## src/rtl/spi_ram_pkg.sv

```systemverilog
// Shared types and widths for the command-decoding RAM behind the SPI slave.
package spi_ram_pkg;

  localparam int unsigned CMD_W  = 2;
  localparam int unsigned DATA_W = 8;
  localparam int unsigned WORD_W = CMD_W + DATA_W;

  // Command field of a received SPI word (din[9:8]).
  typedef enum logic [CMD_W-1:0] {
    CMD_WR_ADDR = 2'b00,
    CMD_WR_DATA = 2'b01,
    CMD_RD_ADDR = 2'b10,
    CMD_RD_DATA = 2'b11
  } cmd_e;

  // Read-data hold machine: HOLD keeps tx_valid up while the slave shifts a byte out.
  typedef enum logic {
    ST_IDLE = 1'b0,
    ST_HOLD = 1'b1
  } hold_state_e;

endpackage

```

## src/rtl/spi_ram_mem.sv

```systemverilog
// Single-port storage array: synchronous write, registered read on enable, no reset.
module spi_ram_mem
  import spi_ram_pkg::*;
#(
  parameter int unsigned ADDR_W = 8,
  parameter int unsigned DEPTH  = 256
) (
  input  logic              clk,
  input  logic              we_i,
  input  logic [ADDR_W-1:0] waddr_i,
  input  logic [DATA_W-1:0] wdata_i,
  input  logic              re_i,
  input  logic [ADDR_W-1:0] raddr_i,
  output logic [DATA_W-1:0] rdata_o
);

  logic [DATA_W-1:0] mem_q [DEPTH];
  logic [DATA_W-1:0] rdata_q;

  // Array write and read-data capture; read data stays frozen until the next enable.
  always_ff @(posedge clk) begin
    if (we_i) begin
      mem_q[waddr_i] <= wdata_i;
    end
    if (re_i) begin
      rdata_q <= mem_q[raddr_i];
    end
  end

  assign rdata_o = rdata_q;

endmodule

```

## src/rtl/spi_ram.sv

```systemverilog
// Command decoder, address/flag registers and tx hold timer in front of spi_ram_mem.
module spi_ram
  import spi_ram_pkg::*;
#(
  parameter int unsigned ADDR_SIZE = 8,
  parameter int unsigned MEM_DEPTH = 256,
  parameter int unsigned TX_HOLD   = 8
) (
  input  logic              clk,
  input  logic              rst,
  input  logic [WORD_W-1:0] din,
  input  logic              rx_valid,
  output logic [DATA_W-1:0] dout,
  output logic              tx_valid,
  output logic              cmd_err
);

  localparam int unsigned CNT_W = (TX_HOLD > 1) ? $clog2(TX_HOLD) : 1;

  cmd_e                 cmd_c;
  logic [ADDR_SIZE-1:0] addr_c;
  logic [DATA_W-1:0]    data_c;

  logic [ADDR_SIZE-1:0] wr_addr_q, wr_addr_d;
  logic [ADDR_SIZE-1:0] rd_addr_q, rd_addr_d;
  logic                 wr_ok_q, wr_ok_d;
  logic                 rd_ok_q, rd_ok_d;
  logic                 cmd_err_q, cmd_err_d;
  logic                 dout_vld_q, dout_vld_d;
  hold_state_e          state_q, state_d;
  logic [CNT_W-1:0]     cnt_q, cnt_d;

  logic                 mem_we;
  logic                 mem_re;
  logic                 rd_start;
  logic [DATA_W-1:0]    mem_rdata;

  assign cmd_c  = cmd_e'(din[WORD_W-1:DATA_W]);
  assign addr_c = din[ADDR_SIZE-1:0];
  assign data_c = din[DATA_W-1:0];

  // Command decode: one command per rx_valid cycle, illegal sequences flag an error.
  always_comb begin
    wr_addr_d  = wr_addr_q;
    rd_addr_d  = rd_addr_q;
    wr_ok_d    = wr_ok_q;
    rd_ok_d    = rd_ok_q;
    dout_vld_d = dout_vld_q;
    cmd_err_d  = 1'b0;
    mem_we     = 1'b0;
    mem_re     = 1'b0;
    rd_start   = 1'b0;
    if (rx_valid) begin
      unique case (cmd_c)
        CMD_WR_ADDR: begin
          wr_addr_d = addr_c;
          wr_ok_d   = 1'b1;
        end
        CMD_WR_DATA: begin
          if (wr_ok_q) begin
            mem_we    = 1'b1;
            wr_addr_d = wr_addr_q + ADDR_SIZE'(1);
          end else begin
            cmd_err_d = 1'b1;
          end
        end
        CMD_RD_ADDR: begin
          rd_addr_d = addr_c;
          rd_ok_d   = 1'b1;
        end
        CMD_RD_DATA: begin
          // A read is only taken while no byte is being held for the slave.
          if (rd_ok_q && (state_q == ST_IDLE)) begin
            mem_re     = 1'b1;
            rd_start   = 1'b1;
            dout_vld_d = 1'b1;
            rd_addr_d  = rd_addr_q + ADDR_SIZE'(1);
          end else begin
            cmd_err_d = 1'b1;
          end
        end
        default: ;
      endcase
    end
  end

  // Hold machine next state: count TX_HOLD cycles of tx_valid per accepted read.
  always_comb begin
    state_d = state_q;
    cnt_d   = cnt_q;
    unique case (state_q)
      ST_IDLE: begin
        if (rd_start) begin
          state_d = ST_HOLD;
          cnt_d   = CNT_W'(TX_HOLD - 1);
        end
      end
      ST_HOLD: begin
        if (cnt_q == '0) begin
          state_d = ST_IDLE;
        end else begin
          cnt_d = cnt_q - CNT_W'(1);
        end
      end
      default: state_d = ST_IDLE;
    endcase
  end

  // State, address, flag and error registers.
  always_ff @(posedge clk or posedge rst) begin
    if (rst) begin
      wr_addr_q  <= '0;
      rd_addr_q  <= '0;
      wr_ok_q    <= 1'b0;
      rd_ok_q    <= 1'b0;
      cmd_err_q  <= 1'b0;
      dout_vld_q <= 1'b0;
      state_q    <= ST_IDLE;
      cnt_q      <= '0;
    end else begin
      wr_addr_q  <= wr_addr_d;
      rd_addr_q  <= rd_addr_d;
      wr_ok_q    <= wr_ok_d;
      rd_ok_q    <= rd_ok_d;
      cmd_err_q  <= cmd_err_d;
      dout_vld_q <= dout_vld_d;
      state_q    <= state_d;
      cnt_q      <= cnt_d;
    end
  end

  spi_ram_mem #(
    .ADDR_W (ADDR_SIZE),
    .DEPTH  (MEM_DEPTH)
  ) u_mem (
    .clk     (clk),
    .we_i    (mem_we),
    .waddr_i (wr_addr_q),
    .wdata_i (data_c),
    .re_i    (mem_re),
    .raddr_i (rd_addr_q),
    .rdata_o (mem_rdata)
  );

  // The un-reset read register is masked to zero until a read has landed since reset.
  assign dout     = dout_vld_q ? mem_rdata : '0;
  assign tx_valid = (state_q == ST_HOLD);
  assign cmd_err  = cmd_err_q;

endmodule

```

## config.mk

```make
export PLATFORM = ihp-sg13g2
export DESIGN_NAME = spi_ram
export DESIGN_NICKNAME = d
export VERILOG_FILES = /design/src/rtl/spi_ram_pkg.sv /design/src/rtl/spi_ram_mem.sv /design/src/rtl/spi_ram.sv
export SDC_FILE = /design/constraint.sdc
export NUM_CORES = 2
export LEC_CHECK = 0
export ABC_AREA = 1
export BUFFER_PORTS_ARGS = -buffer_cell sg13g2_buf_1
export CORE_ASPECT_RATIO = 0.5
export CORE_MARGIN = 20
export CORE_UTILIZATION = 67
export CTS_CLUSTER_SIZE = 8
export DETAILED_ROUTE_END_ITERATION = 12
export GPL_TIMING_DRIVEN = 0
export HOLD_SLACK_MARGIN = 0.15
export PLACE_DENSITY = 0.87
export SYNTH_ARGS = -nofsm -noshare
export SYNTH_HDL_FRONTEND = slang
export SYNTH_SLANG_ARGS = --single-unit
```

## constraint.sdc

```tcl
create_clock -name clk -period 4.3 [get_ports clk]
set_clock_uncertainty 0.15 [all_clocks]
set_input_delay 0.86 -clock clk [delete_from_list [all_inputs] [get_ports clk]]
set_output_delay 0.86 -clock clk [all_outputs]
set_load 0.01 [all_outputs]
```

; ---- Word level (Yosys, flattened, before mapping)
; Memory sizes are Yosys's and may differ from the RTL's. A register that Yosys moved wholly into a read port is not among the register bits.
; Cells that the tools add are included.
[totals]
ram_bits = 2048
mem_count = 1
reg_bits = 24
elab_cells = 54
input_bits = 13
output_inout_bits = 10
[memory_table]
columns = name, words, word_bits, rd, rd_clocked_by_memory_dff, write_ports, line
row1 = u_mem.mem_q, 256, 8, 1, 1, 1, spi_ram_mem.sv:17  ; logic [DATA_W-1:0] mem_q [DEPTH];
[op_classes]
addsub = 3
n_reduce_logical = 11
n_eq_ne = 7
bitwise = 1
mux = 23
[ops]
columns = cell, count
row1 = 8-bit case mux with 2 select lines, 2
row2 = 8-bit two-way mux, 3
row3 = "8-bit by 1-bit adder with 8-bit output, second input constant", 2
row4 = 1-bit two-way mux, 13
row5 = 3-bit AND reduction, 3
row6 = "2-bit inequality test, second input constant", 4
row7 = 3-bit two-way mux, 2
row8 = 3-bit case mux with 2 select lines, 1
row9 = 2-bit AND reduction, 3
row10 = "2-bit equality test, second input constant", 2
row11 = 1-bit case mux with 2 select lines, 2
row12 = 2-bit nonzero test, 2
row13 = 3-bit zero test, 1
row14 = "3-bit by 1-bit subtractor with 3-bit output, second input constant", 1
row15 = "2-bit by 1-bit equality test with 1-bit output, second input constant", 1
row16 = 2-bit zero test, 1
row17 = 1-bit logical AND, 1
row18 = 1-bit NOT, 1

; ---- Depth between registers and ports, before layout
[logic_depth]
depth_word = 7
ltp_mapped = 18
depth_no_buf = 14

; ---- By module
; Synthesis repeated with hierarchy kept, for this count alone.
[hier_totals]
hier_cells = 12250
area_unflattened_um2 = 197927.1
[by_module_without_submodules]
columns = mod, n_inst, cells_per_inst, area_per_inst_um2
row1 = spi_ram_mem, 1, 12065, 195478.0
row2 = spi_ram, 1, 185, 2449.1

; ---- Worst setup path after synthesis
; OpenSTA, ideal clock, no wires.
[synth_path]
path_kind = input port to flip-flop
from = input din[9]
to = memory u_mem.mem_q[48][5]
required_ns = 4.024
cell_stages = 12
arrival_time_ns = 1.790
path_slack_ns = 2.233
path_cell_list = buf_8 > nor2_2 > nand3_1 > buf_4 > nor4_1 > buf_4 > buf_16 > nand2_1 > buf_4 > buf_8 > nand2_1 > o21ai_1
[synth_between]
elab_chain_cells = 5
[synth_rtl]
columns = element, line
row1 = "start, declared", spi_ram.sv:11  ; input logic [WORD_W-1:0] din,
row2 = 2-bit by 1-bit equality test with 1-bit output, spi_ram.sv:54  ; unique case (cmd_c)
row3 = 1-bit two-way mux, spi_ram.sv:54
row4 = 1-bit two-way mux, spi_ram.sv:53  ; if (rx_valid) begin
row5 = 1-bit two-way mux, spi_ram_mem.sv:22  ; if (we_i) begin
row6 = 1-bit two-way mux (not written as such), spi_ram_mem.sv:23  ; mem_q[waddr_i] <= wdata_i;
row7 = "end, declared", spi_ram_mem.sv:17
; Every way passes these cells.

==> results.md <==
- Status: complete, but fails checks
- Failing checks: capacitance limit, fanout limit, setup timing
- Global routing usage summed across all routing layers: 0.370
- Chip width: 797 um
- Number of nets in the layout: 16,000
- Final Hold Violating Endpoints: 0
- PnR worst setup slack: -256 ps
- Initial standard-cell utilization of the core: 0.678
- Ratio of cells with drive above 1 in the final layout: 0.0938
- Buffers on Ports: 16
- Routed via count: 130,000
- Pin count of the biggest net entering global routing: 9
- Max capacitance violation total: 2
- Initial antenna violation count: 20
- Number of failing setup endpoints in the final timing report: 7
- Normalized max-slew margin: 0.507
- Warnings, synthesis: 1
- Total number of H-tree levels: 6
- Final Hold Slack: 140 ps
- Yosys top cell by area: dfrbpq_1
- Number of top-level pins: 23
- Simple-gate share of the synthesized area: 0.229
- Time the final worst path needs with I/O delays and setup: 4560 ps
- Power per unit of standard cell area: 262 nW/um^2
- Biggest area contributors in the synthesized netlist: dfrbpq_1, nand2_1, o21ai_1, nand3_1, buf_4
- Buffer count from post-CTS setup fixing: 0
- Compound-Gate Fraction of Synth Area: 0.132
- Maximum fanout count along the critical path: 8
- Clock transition time at the flip-flop clock pins of the worst setup and hold paths: 30 ps
- Row cnt: 99
- Final cycle utilization of the critical path: 1.06
- Number of global-route vias before repair: 111,000
- Total of fill cells in the finished design: 8,530
- Dominant combinational cell family by area after synthesis: simple AND/OR/NAND/NOR gates
- Multiplexer fraction of the synthesized cell area: 0
- Worst setup EP type: register
- Standard cell area after detailed placement: 214,000 um^2
- Total negative setup slack: -816 ps
- Wirelength, routed: 1010 mm
- Die boundary height: 419 um
- Category of the most critical setup path: register to register
- Fraction of synthesized cell area taken by the top area cell type: 0.530
- Worst EP arrival: 4720 ps
- Number of slew-limit violations in the final report: 0
- Clock tree from TritonCTS: built
- Sequential fraction of the synthesis area: 0.530
- Total clock sinks: 2,080
- Peak supply drop: 11.8 mV
- Worst-case setup slack after placement: -12.7 ps
- Area share of xor/xnor cells in the synthesized design: 0.0000755
- Router iterations before antenna repair: 13
- Later-pin clock latency in the skew report: 460 ps
- Count of different cell masters after synthesis: 29
- Setup repair after global routing missed its margin: no
- Root buf cell: buf_16
- Tapcells inserted: 0
- Die Outline Area: 334,000 um^2
- Gate count after technology mapping: 11,900
- Slew @ Worst Pin: 1240 ps
- Number of flip-flops and latches in the synthesized netlist: 2,080
- Area growth from synthesis to layout: 26.2%
- Standard cell core area: 283,000 um^2
- Clock buffer count from CTS: 333
- Violation count after the first detailed-route iteration: 27,300
- Post-Syn Area per Cell: 16.1 um^2
- Global placer's final weighted congestion: 0.773
- DRC violation count after routing: 0
- Max Root-Sink Buffers: 4
- Number of max-fanout violations in the final report: 14
- Syn Std Cell Area: 192,000 um^2
- Wire length of the first global-routing pass: 1280 mm
- Post-route cell area: 242,000 um^2
- Highest Clock Rate: 219 MHz
- Required time of the worst setup path: 4460 ps
- Average via count per standard cell: 8.13
- LEAKAGE: 4800 nW
- Critical path launch point type: register
- Grt ovf: 0
- HPWL after detailed placement: 725 mm
- Post-DR wirelength/cell: 63.0 um
- Worst min-delay path category: register to register
- Antenna-violating nets left: 0
[metrics by stage]
step                      cells  utilization  power, mW
after floorplan           14000            -       32.9
after global placement    14000        0.731       39.7
after detailed placement  14900        0.754       41.8
after CTS                 16000        0.855       60.2
after global routing      16000        0.855       61.5
final                     16000        0.856       63.6
[cells in the mapped netlist]
library cell,n
inv_1,328
a21oi_1,567
nor3_1,33
tiehi,1
xnor2_1,1
a22oi_1,34
nand3_1,1261
buf_2,164
inv_4,2
inv_2,8
nand2b_1,693
buf_16,48
nor2_1,170
nor2_2,9
nor2b_1,121
o21ai_1,2125
nor2b_2,8
nor4_1,4
buf_1,254
buf_8,237
a21oi_2,35
a21o_1,1
dfrbpq_1,2080
nand2_1,3096
nor3_2,2
inv_8,1
nand2_2,71
buf_4,551
nand3b_1,4
[placed cells by master, fill, tap and decap left out, types with 35 or more instances in the layout]
| cell | count |
|---|---|
| o21ai_1 | 2125 |
| buf_16 | 409 |
| nand2b_1 | 693 |
| antennanp | 56 |
| buf_2 | 165 |
| inv_1 | 328 |
| a21oi_1 | 567 |
| buf_8 | 237 |
| buf_4 | 551 |
| nor2b_1 | 121 |
| buf_1 | 1148 |
| tiehi | 2056 |
| nand2_1 | 3096 |
| dfrbpq_1 | 2080 |
| nor2_1 | 170 |
| dlygate4sd3_1 | 747 |
| nand2_2 | 71 |
| nand3_1 | 1261 |
| a21oi_2 | 35 |
[sequential cells by signal, indices dropped and copies added (netlist names)]
| signal | flops |
|---|---|
| rd_addr_q | 8 |
| u_mem.rdata_o | 8 |
| tx_valid | 1 |
| cmd_err | 1 |
| rd_ok_q | 1 |
| wr_ok_q | 1 |
| dout_vld_q | 1 |
| cnt_q | 3 |
| wr_addr_q | 8 |
| u_mem.mem_q | 2048 |
[final timing paths]
kind,startpoint,end,slack (ps),cells after the start
setup / recovery,rd_addr_q[1],u_mem.rdata_o[0],-260,20
hold / removal,u_mem.mem_q[81][1],u_mem.mem_q[81][1],140,2
setup reg to reg,rd_addr_q[1],u_mem.rdata_o[0],-260,20
hold reg to reg,u_mem.mem_q[81][1],u_mem.mem_q[81][1],140,2
max in group asynchronous,rst,wr_addr_q[4],2620,5
min in group asynchronous,rst,cnt_q[2],780,3
[repair_timing]
action / in CTS / in global routing
gates resized for setup: 1 / 0
setup endpoints to repair: 1 / 0
endpoints found under the hold margin: 747 / 0
hold buffers: 747 / 0
[cells by family after synthesis]
| family | after synthesis |
|---|---|
| DFF | 2080 |
| and+or+nand+nor | 5472 |
| AOI/OAI and AO/OA | 2762 |
| buffers and inverters | 1593 |
| other | 1 |
| xor gates and xnor gates | 1 |
[critical path, stage by stage (launching register included)]
cell and delay [ps]:
dfrbpq_1 230, buf_16 110, inv_8 20, buf_16 70, nor2_2 80, buf_8 110
buf_16 80, buf_1 580, buf_16 240, buf_1 660, buf_16 260, buf_2 430
nand2_1 120, nand3_1 100, a21oi_1 180, nand2b_1 190, nand3_1 210, nand3_1 170
nand3_1 70, nand3_1 250, nand2_1 80
[cell type report]
class                      count  area (um^2)  area share
sequential                  2080       102000       0.420
multi-input combinational   8235        69300       0.286
buffer                      1254        19100      0.0788
timing repair buffer        1642        18700      0.0771
clock buffer                 361        16400      0.0675
tie                         2056        14900      0.0616
inverter                     339         1880     0.00777
antenna                       56          305     0.00126
[power by group]
group          total [mW]  internal (mW)  switching [mW]
Sequential           27.6           27.3           0.346
Clock                19.1           12.2            6.85
Combinational        16.9           3.53            13.3
[layer usage]
metal	wire length, um	GRT usage	vias to the layer above
Metal1	-	-	47000
Metal2	262000	0.574	55400
Metal3	351000	0.521	19700
Metal4	230000	0.220	8170
Metal5	166000	0.171	-
(Power assumes the default switching activity.)
